`src/rtl/bus_rr_router_pkg.sv`:
```
// Shared types and helpers for the round-robin bus router.
// Destination decode lives here so the router and its users agree on it.
package bus_rtr_pkg;

  localparam int ID_W = 8;
  localparam int MAX_DRVRS = 16;
  localparam logic [ID_W-1:0] BROADCAST = 8'hFF;

  typedef enum logic [1:0] {
    IDLE,
    POP,
    DELIVER
  } rtr_state_e;

  // Zero mask means the packet is dropped.
  function automatic logic [MAX_DRVRS-1:0] dest_mask(
    input logic [ID_W-1:0] id,
    input logic [3:0]      src,
    input int              drvrs,
    input logic [ID_W-1:0] bcast = BROADCAST
  );
    logic [MAX_DRVRS-1:0] m;
    m = '0;
    if (id == bcast) begin
      for (int i = 0; i < MAX_DRVRS; i++)
        m[i] = (i < drvrs) && (i != int'(src));
    end else if ((int'(id) < drvrs) &&
                 (id != ID_W'(src))) begin
      m[id[3:0]] = 1'b1;
    end
    return m;
  endfunction

endpackage

```
`src/rtl/bus_rr_router_if.sv`:
```
// FIFO-side and terminal-side signals of the router.
// master = agents/FIFOs, slave = router.
interface bus_rr_router_if #(
  parameter int drvrs   = 4,
  parameter int pckg_sz = 16
);

  logic [drvrs-1:0]              pndng;
  logic [drvrs-1:0][pckg_sz-1:0] D_pop;
  logic [drvrs-1:0]              pop;
  logic [drvrs-1:0]              full;
  logic [drvrs-1:0]              push;
  logic [drvrs-1:0][pckg_sz-1:0] D_push;
  logic                          err_drop;

  modport master (
    output pndng, D_pop, full,
    input  pop, push, D_push, err_drop
  );

  modport slave (
    input  pndng, D_pop, full,
    output pop, push, D_push, err_drop
  );

endinterface

```
`src/rtl/bus_rr_router_arbiter.sv`:
```
// Combinational round-robin pick.
// Search starts one past the last grant and wraps.
module rr_arbiter #(
  parameter int drvrs = 4,
  parameter int IW    = 2
) (
  input  logic [drvrs-1:0] req,
  input  logic [IW-1:0]    last_grant,
  output logic [drvrs-1:0] gnt,
  output logic [IW-1:0]    gnt_idx
);

  always_comb begin
    logic        found;
    int          j;
    logic [IW-1:0] idx;
    gnt     = '0;
    gnt_idx = '0;
    found   = 1'b0;
    j       = 0;
    idx     = '0;
    for (int i = 1; i <= drvrs; i++) begin
      j   = (int'(last_grant) + i) % drvrs;
      idx = j[IW-1:0];
      if (!found && req[idx]) begin
        found      = 1'b1;
        gnt[idx]   = 1'b1;
        gnt_idx    = idx;
      end
    end
  end

endmodule

```
`src/rtl/bus_rr_router.sv`:
```
// Shared-bus router: round-robin pop from source FIFOs,
// unicast or broadcast delivery to output terminals.
module bus_rr_router
  import bus_rtr_pkg::*;
#(
  parameter int              drvrs     = 4,
  parameter int              pckg_sz   = 16,
  parameter logic [ID_W-1:0] broadcast = BROADCAST
) (
  input logic            clk,
  input logic            rst,
  bus_rr_router_if.slave bus
);

  localparam int IW = (drvrs > 1) ? $clog2(drvrs) : 1;

  rtr_state_e state_q, state_d;

  logic [IW-1:0]      last_q, last_d;
  logic [IW-1:0]      src_q, src_d;
  logic [pckg_sz-1:0] pkt_q, pkt_d;
  logic [drvrs-1:0]   mask_q, mask_d;
  logic [drvrs-1:0]   pop_q, pop_d;
  logic [drvrs-1:0]   push_q, push_d;
  logic               err_q, err_d;

  logic [drvrs-1:0][pckg_sz-1:0] dpush_q, dpush_d;

  logic [drvrs-1:0]     gnt;
  logic [IW-1:0]        gnt_idx;
  logic [MAX_DRVRS-1:0] mask_raw;
  logic [drvrs-1:0]     mask_now;
  logic                 mask_unused;

  rr_arbiter #(
    .drvrs(drvrs),
    .IW   (IW)
  ) u_arb (
    .req       (bus.pndng),
    .last_grant(last_q),
    .gnt       (gnt),
    .gnt_idx   (gnt_idx)
  );

  assign mask_raw = dest_mask(
    pkt_q[pckg_sz-1 -: ID_W], 4'(src_q),
    drvrs, broadcast);
  assign mask_now    = mask_raw[drvrs-1:0];
  assign mask_unused = ^mask_raw;

  always_ff @(posedge clk) begin
    if (rst) state_q <= IDLE;
    else     state_q <= state_d;
  end

  always_comb begin
    state_d = state_q;
    unique case (state_q)
      IDLE:    if (|bus.pndng) state_d = POP;
      POP:     state_d = (mask_now == '0) ? IDLE : DELIVER;
      DELIVER: if (|push_q) state_d = IDLE;
      default: state_d = IDLE;
    endcase
  end

  // Push in DELIVER only once; push_q marks the delivery cycle.
  always_comb begin
    pkt_d   = pkt_q;
    src_d   = src_q;
    last_d  = last_q;
    mask_d  = mask_q;
    pop_d   = '0;
    push_d  = '0;
    err_d   = 1'b0;
    dpush_d = '0;
    unique case (state_q)
      IDLE: begin
        if (|bus.pndng) begin
          pkt_d  = bus.D_pop[gnt_idx];
          src_d  = gnt_idx;
          last_d = gnt_idx;
          pop_d  = gnt;
        end
      end
      POP: begin
        mask_d = mask_now;
        if (mask_now == '0)
          err_d = 1'b1;
        else if ((bus.full & mask_now) == '0)
          push_d = mask_now;
      end
      DELIVER: begin
        if (push_q == '0 &&
            (bus.full & mask_q) == '0)
          push_d = mask_q;
      end
      default: ;
    endcase
    for (int i = 0; i < drvrs; i++)
      if (push_d[i]) dpush_d[i] = pkt_q;
  end

  always_ff @(posedge clk) begin
    if (rst) begin
      last_q  <= IW'(drvrs - 1);
      src_q   <= '0;
      pkt_q   <= '0;
      mask_q  <= '0;
      pop_q   <= '0;
      push_q  <= '0;
      err_q   <= 1'b0;
      dpush_q <= '0;
    end else begin
      last_q  <= last_d;
      src_q   <= src_d;
      pkt_q   <= pkt_d;
      mask_q  <= mask_d;
      pop_q   <= pop_d;
      push_q  <= push_d;
      err_q   <= err_d;
      dpush_q <= dpush_d;
    end
  end

  assign bus.pop      = pop_q;
  assign bus.push     = push_q;
  assign bus.D_push   = dpush_q;
  assign bus.err_drop = err_q;

endmodule
```
`src/flat_wrapper.sv`:
```
// flat-port wrapper written by rule: the top's interface ports become plain ports
module bus_rr_router_flat import bus_rtr_pkg::*;
#(
  parameter int              drvrs     = 4,
  parameter int              pckg_sz   = 16,
  parameter logic [ID_W-1:0] broadcast = BROADCAST
)
  (clk, rst, bus_pndng, bus_D_pop, bus_full, bus_pop, bus_push, bus_D_push, bus_err_drop);
  bus_rr_router_if #(.drvrs(drvrs), .pckg_sz(pckg_sz)) bus_i ();
  input logic clk;
  input logic rst;
  input wire logic [$bits(bus_i.pndng)-1:0] bus_pndng;
  input wire logic [$bits(bus_i.D_pop)-1:0] bus_D_pop;
  input wire logic [$bits(bus_i.full)-1:0] bus_full;
  output wire logic [$bits(bus_i.pop)-1:0] bus_pop;
  output wire logic [$bits(bus_i.push)-1:0] bus_push;
  output wire logic [$bits(bus_i.D_push)-1:0] bus_D_push;
  output wire logic [$bits(bus_i.err_drop)-1:0] bus_err_drop;
  assign bus_i.pndng = bus_pndng;
  assign bus_i.D_pop = bus_D_pop;
  assign bus_i.full = bus_full;
  assign bus_pop = bus_i.pop;
  assign bus_push = bus_i.push;
  assign bus_D_push = bus_i.D_push;
  assign bus_err_drop = bus_i.err_drop;
  bus_rr_router #(.drvrs(drvrs), .pckg_sz(pckg_sz), .broadcast(broadcast)) u_core (.clk(clk), .rst(rst), .bus(bus_i));
endmodule
```
`config.mk`:
```
export PLATFORM = asap7
export DESIGN_NAME = bus_rr_router_flat
export DESIGN_NICKNAME = d
export VERILOG_FILES = /design/src/rtl/bus_rr_router_pkg.sv /design/src/rtl/bus_rr_router_if.sv /design/src/rtl/bus_rr_router_arbiter.sv /design/src/rtl/bus_rr_router.sv /design/src/flat_wrapper.sv
export SDC_FILE = /design/constraint.sdc
export NUM_CORES = 1
export LEC_CHECK = 0
export BUFFER_PORTS_ARGS = -buffer_cell BUFx2_ASAP7_75t_R
export CAP_MARGIN = 10
export CORE_ASPECT_RATIO = 0.7
export CORE_UTILIZATION = 43
export CORNER = WC
export DETAILED_ROUTE_END_ITERATION = 12
export PLACE_DENSITY = 0.69
export SYNTH_ARGS = -nofsm -noshare
export SYNTH_HDL_FRONTEND = slang
export SYNTH_SLANG_ARGS = --single-unit
```
`constraint.sdc`:
```
# times in ps, capacitances in fF
create_clock -name clk -period 720 [get_ports clk]
set_input_delay 108 -clock clk [delete_from_list [all_inputs] [get_ports clk]]
set_output_delay 108 -clock clk [all_outputs]
set_load 5 [all_outputs]
```
**After elaboration in Yosys (flattened, before gate mapping)**

Cells that the tools add are included.

- Logic and storage cells: 120
- Input bits: 74
- Output and inout bits: 73
- Flip-flop bits (word level): 99

- Equal/unequal tests: 9
- Bitwise gates (word level): 12
- $lt $le $gt $ge: 12
- Add/sub/neg operators: 4
- Mux-type cells: 42
- Reduce and logical (&&, ||, !) cells: 29

Operators by type and width:

| operator | count |
|---|---|
| two-way mux 4 bit | 9 |
| binary-select mux 16 bit (select 2 bit) | 1 |
| zero test 4 bit | 4 |
| two-way mux 16 bit | 1 |
| < comparator 2 x 3 -> 1 bit, second input constant | 5 |
| two-way mux 2 bit | 7 |
| two-way mux 1 bit | 13 |
| bitwise OR 4 bit | 3 |
| logical AND 1 bit | 10 |
| OR reduction 2 bit | 5 |
| bitwise AND 4 bit | 2 |
| binary-select mux 1 bit (select 2 bit) | 4 |
| demux 1 bit (select 2 bit) | 4 |
| == test 8 bit, second input constant | 1 |
| >= comparator 2 x 1 -> 1 bit, second input constant | 4 |
| < comparator 8 x 3 -> 1 bit, second input constant | 1 |
| inequality test 8 x 2 -> 1 bit | 1 |
| one-hot mux 4 bit (2 select lines) | 1 |
| OR reduction 4 bit | 2 |
| inverter 1 bit | 7 |
| one-hot mux 2 bit (3 select lines) | 1 |
| < comparator 4 x 5 -> 1 bit, second input constant | 1 |
| adder 2 x 1 -> 2 bit, second input constant | 2 |
| adder 2 bit, second input constant | 2 |
| 12 further kinds | 17 |

**Longest topological paths before layout**

Gate-level depths: netlist of the first run.

- Depth in word-level cells: 15
- Gate-level depth with buffers: 11
- Gate-level depth less buffers: 6

**By module**

A second synthesis of the first run with hierarchy kept.

- Cells, all modules: 543
- Area, all modules: 69.007 um2

By module, submodules not included:

| module | cells an instance | sequential area each (um2) | times used | area an instance (um2) |
|---|---|---|---|---|
| bus_rr_router | 509 | 28.868 | 1 | 65.479 |
| rr_arbiter | 34 | 0.000 | 1 | 3.528 |

**Worst setup path before layout of the first run**

OpenSTA, ideal clock, no wires.

- Kind: register to register
- Start: register u_core.pkt_q[12]
- End: register u_core.dpush_q (netlist bit u_core.bus.D_push[7])
- Setup time: 30.0 ps
- Path buffers: 4
- Period minus slack after synthesis: 537.4 ps
- Data arrival time: 507.4 ps
- Cell stages (with the launch flop): 11
- Path slack: 182.6 ps
- Data required time: 690.0 ps
- Path through: DFFHQNx1 -> AND4x1 -> OA211x2 -> BUFx6f -> AO32x1 -> BUFx6f -> AO22x2 -> OA33x2 -> BUFx6f -> BUFx12f -> NOR2x2

- Cells in the longest elaborated chain, start to end: 11
- Elaborated cells on any way between the ends: 14
- Classes of those cells: order compare: 1; eq/ne: 2; mux: 5; bitwise: 2; reduce/logical: 4

RTL lines:

| element | RTL line | RTL |
|---|---|---|
| start, declared | bus_rr_router.sv:21 | `logic [pckg_sz-1:0] pkt_q, pkt_d;` |
| start signal, assigned | bus_rr_router.sv:116 | `pkt_q <= pkt_d;` |
| < comparator 8 x 3 -> 1 bit / inequality test 8 x 2 -> 1 bit (equally long branches) | bus_rr_router_pkg.sv:27, bus_rr_router_pkg.sv:28 |  |
| logical AND 1 bit | bus_rr_router_pkg.sv:27 | `end else if ((int'(id) < drvrs) &&` |
| two-way mux 4 bit | bus_rr_router_pkg.sv:27 |  |
| two-way mux 4 bit * | bus_rr_router_pkg.sv:24 | `if (id == bcast) begin` |
| bitwise AND 4 bit | bus_rr_router.sv:89 | `else if ((bus.full & mask_now) == '0)` |
| zero test 4 bit | bus_rr_router.sv:89 |  |
| two-way mux 4 bit | bus_rr_router.sv:89 |  |
| two-way mux 4 bit * | bus_rr_router.sv:87 | `if (mask_now == '0)` |
| one-hot mux 4 bit (2 select lines) * | bus_rr_router.sv:76 | `unique case (state_q)` |
| inverter 1 bit (no line) * | n/a |  |
| OR reduction 2 bit (no line) * | n/a |  |
| end signal, assigned | bus_rr_router.sv:121 | `dpush_q <= dpush_d;` |
| end, declared | bus_rr_router.sv:27 | `logic [drvrs-1:0][pckg_sz-1:0] dpush_q, dpush_d;` |

Mark *: on every way between the ends. The rest lies on a longest branch, timed or not.
A chain may end at the register's enable or synchronous reset.

**Final worst setup path of the first run**

- Start: register u_core.pkt_q[9]
- End: register u_core.dpush_q (netlist bit u_core.bus.D_push[4])

- Cells in the longest elaborated chain, start to end: 13
- Elaborated cells on any way between the ends: 19
- Classes of those cells: order compare: 3; eq/ne: 2; mux: 7; bitwise: 2; reduce/logical: 5

RTL lines:

| element | RTL line | RTL |
|---|---|---|
| < comparator 4 x 5 -> 1 bit (not written as such) / >= comparator 4 x 1 -> 1 bit (equally long branches) | bus_rr_router_pkg.sv:29 | `m[id[3:0]] = 1'b1;` |
| logical AND 1 bit (not written as such) | bus_rr_router_pkg.sv:29 |  |
| two-way mux 1 bit (not written as such) | bus_rr_router_pkg.sv:29 |  |
| demux 1 bit (select 4 bit) | bus_rr_router_pkg.sv:29 |  |
| two-way mux 4 bit | bus_rr_router_pkg.sv:27 |  |
| two-way mux 4 bit * | bus_rr_router_pkg.sv:24 |  |
| bitwise AND 4 bit | bus_rr_router.sv:89 |  |
| zero test 4 bit | bus_rr_router.sv:89 |  |
| two-way mux 4 bit | bus_rr_router.sv:89 |  |
| two-way mux 4 bit * | bus_rr_router.sv:87 |  |
| one-hot mux 4 bit (2 select lines) * | bus_rr_router.sv:76 |  |
| inverter 1 bit (no line) * | n/a |  |
| OR reduction 2 bit (no line) * | n/a |  |

Marks and branches as above.

==> results of run 1 <==
==> per-stage QoR <==
| step | area [um2] | cells | setup slack [ps] | total power, mW |
|---|---|---|---|---|
| 2_1_floorplan | 66.5 | 500 | 183 | 0.237 |
| 3_3_place_gp | 75.0 | 679 | 140 | 0.241 |
| 3_5_place_dp | 75.0 | 679 | 127 | 0.242 |
| 4_1_cts | 77.7 | 695 | 117 | 0.319 |
| 5_1_grt | 77.7 | 695 | 98.2 | 0.327 |
| 6_report | 77.7 | 695 | 113 | 0.319 |
==> routing by layer <==
metal | track usage | routed length (um) | vias to the layer above
M7 | 0 | 0 | -
M6 | 0 | 0 | 0
M5 | 0.0279 | 67 | 0
M4 | 0.0419 | 186 | 66
M3 | 0.129 | 534 | 349
M2 | 0.209 | 619 | 2369
M1 | - | - | 1840
==> power by group through the flow <==
stage          clock [mW]  combinational (mW)  sequential [mW]
6_report           0.0813              0.0762            0.161
5_1_grt            0.0855              0.0797            0.162
4_1_cts            0.0817              0.0760            0.161
3_5_place_dp            0              0.0757            0.167
3_3_place_gp            0              0.0749            0.166
2_1_floorplan           0              0.0837            0.153
==> sequential cells by signal, indices dropped and copies added, names as in the netlist <==
register	count
u_core.bus.pop	4
u_core.last_q	2
u_core.src_q	2
u_core.bus.err_drop	1
u_core.state_q	2
u_core.bus.D_push	64
u_core.mask_q	4
u_core.pkt_q	16
u_core.bus.push	4
==> synth_stat cells <==
cell      count  area share
AO22x1        3      0.0059
INVx2         2      0.0018
INVx3         2      0.0022
NAND2x1       7      0.0092
DFFHQNx1     99        0.43
OR4x1         3      0.0046
NOR2x1       44       0.058
BUFx12f       2      0.0079
AO21x1       42       0.055
OR3x1         4      0.0053
AND3x1        3      0.0039
NAND3x1       4      0.0096
AO32x1        7       0.012
OA33x2        4      0.0088
AOI22x1       1      0.0022
OA21x2       42       0.064
BUFx4f        2      0.0035
OAI21x1       3      0.0053
BUFx6f       10       0.022
OA222x2      11       0.029
AOI21x1       1      0.0018
AND2x2       16       0.021
INVx1        89       0.059
AO221x1       1      0.0022
AO22x2        1      0.0022
AOI211x1      3      0.0079
OR5x1         1      0.0018
BUFx2        34       0.037
AO222x2       5       0.013
OR2x2         5      0.0066
OA211x2       8       0.014
AND4x1        3      0.0046
NOR2x2       36       0.079
XOR2x2        2      0.0048
==> worst register-to-register path, delay by kind of cell, from the launching register on <==
family	cells	stage delay (ps)
xor+xnor	1	68
flops	1	139
simple gates	1	41
compound gates	4	335
==> logic make-up after synthesis <==
family | count (synthesis)
DFF | 99
and+or+nand+nor | 126
AOI/OAI and AO/OA | 132
buffers and inverters | 141
xor gates and xnor gates | 2
==> layout make-up <==
type / count / area (um2)
fill: 763 / 74.1
tap: 76 / 2.22
multi-input combinational: 260 / 28.8
timing repair buffer: 151 / 11.0
clock inverter: 5 / 1.20
sequential: 99 / 28.9
clock buffer: 11 / 1.47
inverter: 93 / 4.16
==> path summary, 6_finish.rpt <==
path                                               to  slack [ps]
worst max-delay path             u_core.bus.D_push[4]         113
worst min-delay path                u_core.bus.pop[0]          40
worst max register to register   u_core.bus.D_push[4]         113
worst min register to register  u_core.bus.D_push[23]         100
==> flow_summary.yaml, run 1 <==
run_status:
  outcome: "complete, no violations"
cts:
  numCtsBuffers: 9
  cts_buffer_depth: 2
  postCtsSetupRepairBufs: 0
  cts_tree: "done"
  clockRootBuffer: "BUFx4"
  htree_levels: 3
  ctsHoldBuffers: 0
  cts_repair_resize_count: 0
  clkSlewWorstSetupHoldPaths_ps: 45
  clkSinkCount: 99
  clk_latency_ps: 98
place:
  gp_congestion: 0.574
  dp_hpwl_um: 1140
  port_buffers: 146
timing:
  worstMarginPinSlew_ps: 231
  fin_worst_skew_ps: 7.35
  hold_violations: 0
  finalSetupViolations: 0
  max_freq_mhz: 1650
  finalCritPeriodShare: 0.843
  whs_ps: 40.4
  max_slew_margin: 0.277
  tns_ps: 0
  rsz0062_at_grt: "no"
  fin_crit_ps: 607
  maxSlewViolCount: 0
route:
  via_count: 4624
  first_iter_violations: 156
  drcViolationCount: 0
  firstDrtPassIters: 4
  ant_nets: 0
  detail_route.vias_per_cell: 6.65
  wirelength_um: 1410
  wl_per_cell_um: 2.02
synth:
  synthAdderAreaFrac: 0
  synth-seq-area-share: 0.434
  syn_inst: 500
  synth_compound_area_frac: 0.224
  syn_area_um2: 66.5
  synth.avg_cell_area_um2: 0.133
  synth-xor-area-share: 0.00482
  synth-warning-count: 1
  synth_comb_area_leader: "compound AO/OA/AOI/OAI gates"
  syn_nets: 574
  ys_ff_latch: 99
  synthDistinctLibCells: 34
  yosys.area_share.simple: 0.204
critical_path:
  worst-path-buf-inv: 0
  start_kind: "flip-flop"
  startpoint: "u_core.pkt_q[9]"
  path_cells: "XOR2x2 > OA211x2 > AO32x1 > AO22x2 > OA33x2 > NOR2x1"
  reg2regPathDepth: 6
  crit_family: "compound AO/OA/AOI/OAI gates"
  path_max_fanout: 17
  crit_arrival_ps: 679
  end_kind: "flip-flop"
  r2r_start: "u_core.pkt_q[9]"
  critical_path_depth: 6
  critPathSlowestCell: "DFFHQNx1"
  cpPeakStageDelay_ps: 139
  required_ps: 792
  crit_type: "flip-flop to flip-flop"
hold_path:
  worstHoldPathType: "input pin to flip-flop"
  worstHoldStart: "bus_pndng[0]"
  holdPathStages: 2
cells_and_area:
  syn_to_final_growth_pct: 16.8
  fin_util: 0.512
  diodes: 0
  mostFrequentLayoutCell: "BUFx2"
  final_cell_mix: "BUFx2, DFFHQNx1, INVx1"
  drive_gt1_frac: 0.486
  nets: 688
die:
  fp.dieW_um: 16.9
  start_util: 0.438
  die_area_um2: 209
  io_pins: 147
  fp.dieH_um: 12.4
  core_area_um2: 152
  num_rows: 38
pwr:
  power_frac_clock: 0.255
  seq_power_share: 0.506
  sw_frac_of_total: 0.322
  power_density_mw_per_mm2: 4100
  p_sw_mw: 0.103
  vdd_ir_drop_max_v: 0.00134
  internal_power_mw: 0.215
  p_leak_nw: 973
  power_frac_comb: 0.239
global_routing:
  grt_first_pass_wirelength_um: 2170
  grt_max_degree: 26
  grt_overflow: 0
  grt_usage: 0.0819
  grt_pass1_vias: 4358
job:
  drv_cap: 0
(Power assumes the default switching activity.)
==> inputs of run 2 (changes only) <==
Settings changed: ABC_AREA set to 1, PLACE_DENSITY 0.69 to 0.68.
Clock period 720 ps to 620 ps, I/O delays scaled along.
==> flow_summary.yaml, run 2 <==
global_routing:
  grt_usage: 0.0812
  grt_first_pass_wirelength_um: 2350
  grt_max_degree: 24
  grt_overflow: 0
  grt_pass1_vias: 4906
route:
  wl_m2_um: 643
  drcViolationCount: 0
  wirelength_um: 1480
  via_count: 5131
  route.m4.wl_um: 153
  firstDrtPassIters: 3
  wl_m3_um: 627
  ant_nets: 0
  detail_route.vias_per_cell: 6.15
  wl_per_cell_um: 1.77
  first_iter_violations: 122
timing:
  tns_ps: 0
  maxSlewViolCount: 0
  whs_ps: 41.3
  fin_worst_skew_ps: 9.04
  finalCritPeriodShare: 0.948
  finalSetupViolations: 0
  max_slew_margin: 0.454
  hold_violations: 0
  worstMarginPinSlew_ps: 175
  fin_crit_ps: 588
  rsz0062_at_grt: "no"
  max_freq_mhz: 1700
critical_path:
  path_max_fanout: 17
  crit_arrival_ps: 686
  path_cells: "BUFx5 > XOR2x1 > OAI21x1 > NAND2x2 > NOR2x2 > INVx1 > OA21x2 > OAI21x1 > NOR2x1 > NAND2x1 > OAI21x1 > NOR2x2"
  required_ps: 718
  cpPeakStageDelay_ps: 86
  crit_type: "flip-flop to flip-flop"
  start_kind: "flip-flop"
  critPathSlowestCell: "NOR2x1"
  crit_top_cell: "OAI21x1"
  reg2regPathDepth: 12
  end_kind: "flip-flop"
cts:
  clockRootBuffer: "BUFx4"
  clkSlewWorstSetupHoldPaths_ps: 53
  cts_tree: "done"
  clk_latency_ps: 101
  htree_levels: 3
  clkSinkCount: 99
  ctsHoldBuffers: 0
  cts_buffer_depth: 2
  numCtsBuffers: 9
synth:
  post-synth-top-area-fraction: 0.399
  synth_top_area_cell: "DFFHQNx1"
  synthDistinctLibCells: 31
  ys_ff_latch: 99
  synth.avg_cell_area_um2: 0.122
  synthAdderAreaFrac: 0
  synth_compound_area_frac: 0.157
  syn_nets: 667
  syn_area_um2: 72.4
  yosys.area_share.simple: 0.329
  yosys.cell_count.top_type: "INVx1"
  synth_comb_area_leader: "simple AND/OR/NAND/NOR gates"
  synth-async-reset-ratio: 0
  syn_inst: 593
  synth-main-ff-cell: "DFFHQNx1"
  synth-warning-count: 1
  synthTopCellsByArea: "DFFHQNx1, NOR2x1, INVx1"
  synth-seq-area-share: 0.399
  synth-xor-area-share: 0.00927
  synth_common_cells: "INVx1, DFFHQNx1, NOR2x1, NAND2x1, AND2x2"
cells_and_area:
  diodes: 0
  fillCellCount: 872
  nets: 825
  final_cell_mix: "BUFx2, INVx1, DFFHQNx1"
  drive_gt1_frac: 0.348
  syn_to_final_growth_pct: 21.7
  mostFrequentLayoutCell: "BUFx2"
  largest_reg_flops: 64
place:
  gp_congestion: 0.569
  port_buffers: 146
  dp_hpwl_um: 1220
pwr:
  vdd_ir_drop_max_v: 0.00381
  p_leak_nw: 1070
  power_density_mw_per_mm2: 8650
  power_mw: 0.762
die:
  die_area_um2: 225
  fp.dieW_um: 17.5
  start_util: 0.445
  io_pins: 147
  fp.dieH_um: 12.9
  core_area_um2: 163
  num_rows: 39
run_status:
  outcome: "complete, no violations"
job:
  drv_cap: 0
hold_path:
  worstHoldPathType: "input pin to flip-flop"
  holdPathStages: 5
-- run 2: metrics by stage --
stage,instance area [um2],utilization,cells,setup slack [ps]
after floorplan,72.4,-,593,68.8
after global placement,84.4,0.519,811,42.9
after detailed placement,84.4,0.519,811,31.1
after CTS,87.5,0.538,827,19.5
after global routing,88.1,0.542,834,5.95
final,88.1,0.542,834,32.5
-- run 2: critical path: cells and delay by family, from the launching register on --
family | cells | cell delay (ps)
flip-flops | 1 | 83
AO/OA/AOI/OAI | 4 | 138
AND/OR/NAND/NOR | 5 | 223
buffers and inverters | 2 | 73
XOR/XNOR | 1 | 59
-- run 2: cells by family after synthesis --
logic type,Yosys count
xor gates and xnor gates,4
DFF,99
AOI/OAI and AO/OA,105
buffers and inverters,144
and+or+nand+nor,241
-- run 2: final timing paths --
check	startpoint	endpoint	slack [ps]
worst min-delay path	bus_D_pop[29]	u_core.pkt_q[13]	41
worst max register to register	u_core.last_q[0]	u_core.pkt_q[12]	32
worst max-delay path	u_core.last_q[0]	u_core.pkt_q[12]	32
worst min register to register	u_core.pkt_q[2]	u_core.bus.D_push[34]	73
-- run 2: routing by layer --
metal  track usage  vias up  part of all wire
M1               -     2127                 -
M2           0.203     2606              0.44
M3           0.144      310              0.42
M4          0.0294       88              0.10
M5          0.0242        0             0.037
M6               0        0                 0
M7               0        -                 0
-- run 2: what timing repair did --
item	4_1_cts	5_1_grt
setup buffers	0	7
resized for setup	0	1
setup endpoints to repair	0	7
-- run 2: power breakdown --
part,switching (mW),internal (mW)
sequential,0.0166,0.182
combinational,0.294,0.178
clock,0.0611,0.0302
-- run 2: cell type report --
class / instances / area, um2 / share of cell area
clock buffers: 9 / 0.919 / 0.0104
clock inverters: 7 / 2.11 / 0.0240
inverters: 118 / 5.18 / 0.0588
multi-input cells: 350 / 35.8 / 0.407
flip-flops and latches: 99 / 28.9 / 0.328
well taps: 78 / 2.27 / 0.0258
repair buffers: 173 / 12.9 / 0.147
==> inputs of run 3 (changes only) <==
Settings changed: REMOVE_ABC_BUFFERS set to 1.
==> flow_summary.yaml, run 3 (synthesis results as in run 2) <==
run_status:
  outcome: "complete, no violations"
route:
  route.m4.wl_um: 137
  ant_nets: 0
  wl_per_cell_um: 1.71
  wirelength_um: 1420
  firstDrtPassIters: 3
  wl_m2_um: 609
  detail_route.vias_per_cell: 6.00
  wl_m3_um: 604
  first_iter_violations: 54
  drcViolationCount: 0
  via_count: 4976
cells_and_area:
  mostFrequentLayoutCell: "BUFx2"
  diodes: 0
  multi_input_area_um2: 35.8
  drive_gt1_frac: 0.344
  fillCellCount: 860
  final_cell_mix: "BUFx2, INVx1, DFFHQNx1"
  syn_to_final_growth_pct: 20.8
  nets: 821
  seq_area_um2: 28.9
  largest_reg_flops: 64
die:
  fp.dieW_um: 17.5
  io_pins: 147
  fp.dieH_um: 12.9
  die_area_um2: 225
  core_area_um2: 163
  start_util: 0.445
  num_rows: 39
timing:
  fin_crit_ps: 591
  whs_ps: 43.8
  max_freq_mhz: 1690
  fin_worst_skew_ps: 9.25
  finalSetupViolations: 0
  rsz0062_at_grt: "no"
  worstMarginPinSlew_ps: 188
  finalCritPeriodShare: 0.953
  max_slew_margin: 0.413
  maxSlewViolCount: 0
  hold_violations: 0
  layout_setup_ws_ps: 29.2
place:
  gp_congestion: 0.588
  dp_hpwl_um: 1190
  pre_cts_slack_ps: 25.5
  port_buffers: 146
cts:
  htree_levels: 3
  clk_latency_ps: 100
  cts_buffer_depth: 2
  clockRootBuffer: "BUFx4"
  ctsHoldBuffers: 0
  cts_tree: "done"
  clkSinkCount: 99
  numCtsBuffers: 9
  clkSlewWorstSetupHoldPaths_ps: 52
hold_path:
  worstHoldPathType: "input pin to flip-flop"
  holdPathStages: 4
  min_to: "u_core.pkt_q[1]"
  worstHoldStart: "bus_D_pop[17]"
global_routing:
  grt_first_pass_wirelength_um: 2260
  grt_overflow: 0
  grt_max_degree: 22
  grt_usage: 0.0782
  grt_pass1_vias: 4846
critical_path:
  crit_type: "flip-flop to flip-flop"
  r2r_setup_slack_ps: 29
  end_kind: "flip-flop"
  required_ps: 713
  regToRegEndpoint: "u_core.bus.D_push[47]"
  r2r_start: "u_core.pkt_q[8]"
  reg2regPathDepth: 12
  crit_arrival_ps: 684
  path_max_fanout: 8
  start_kind: "flip-flop"
pwr:
  power_frac_clock: 0.119
  internal_power_mw: 0.387
  sw_frac_of_total: 0.486
  vdd_ir_drop_max_v: 0.00396
  p_sw_mw: 0.367
  power_frac_comb: 0.613
  seq_power_share: 0.267
  p_leak_nw: 1060
  power_density_mw_per_mm2: 8640
job:
  drv_cap: 0
==> run 3: power groups by stage <==
stage | Sequential (mW) | Clock, mW | Combinational, mW
floorplan | 0.211 | 0 | 0.378
global placement | 0.209 | 0 | 0.441
detailed placement | 0.209 | 0 | 0.444
CTS | 0.202 | 0.0917 | 0.444
global route | 0.204 | 0.0971 | 0.488
finish | 0.202 | 0.0901 | 0.463
==> run 3: metrics by stage <==
stage	cell area [um2]	power (mW)	setup TNS (ps)	util	std cells
finish	87.4	0.755	0	0.538	830
detailed placement	84.1	0.653	0	0.517	808
floorplan	69.9	0.589	-1856	-	567
global route	87.4	0.789	0	0.538	830
CTS	86.9	0.738	0	0.534	824
global placement	84.1	0.650	0	0.517	808
==> run 3: area by class of cell <==
cell class / instances / share of cell area
clock buffers: 9 / 0.0105
clock inverters: 7 / 0.0213
inverters: 118 / 0.0592
multi-input cells: 350 / 0.410
flip-flops and latches: 99 / 0.330
well taps: 78 / 0.0260
repair buffers: 169 / 0.143
==> run 3: worst max-delay path by stage <==
stage | from | to | cells after the start
detailed placement | u_core.last_q[0] | u_core.pkt_q[5] | 12
global placement | u_core.last_q[0] | u_core.pkt_q[0] | 11
global route | u_core.pkt_q[8] | u_core.bus.D_push[47] | 12
CTS | u_core.last_q[0] | u_core.pkt_q[5] | 12
finish | u_core.pkt_q[8] | u_core.bus.D_push[47] | 12
floorplan | u_core.last_q[0] | u_core.pkt_q[12] | 10
==> run 3: metal layers <==
layer  share of wire  global-route usage  up-vias
M4             0.097              0.0327       82
M5             0.047              0.0282        0
M7                 0                   0        -
M6                 0                   0        0
M2              0.43               0.186     2517
M3              0.43               0.139      257
M1                 -                   -     2120
==> run 3: what timing repair did <==
| action | 4_1_cts | 5_1_grt |
|---|---|---|
| setup buffers | 0 | 6 |
| setup endpoints to repair | 0 | 3 |
| hold endpoints to repair | 0 | 0 |
| resized for setup | 0 | 2 |
==> run 3: critical path, stage by stage, from the launching register on <==
cell and delay [ps]:
DFFHQNx1 125, INVx1 59, NAND2x1 27, OR3x1 54
NOR2x2 32, OAI21x1 28, AOI21x1 24, NOR2x1 35
NAND2x1 34, OAI21x1 38, NAND2x1 30, BUFx2 64
NOR2x1 27
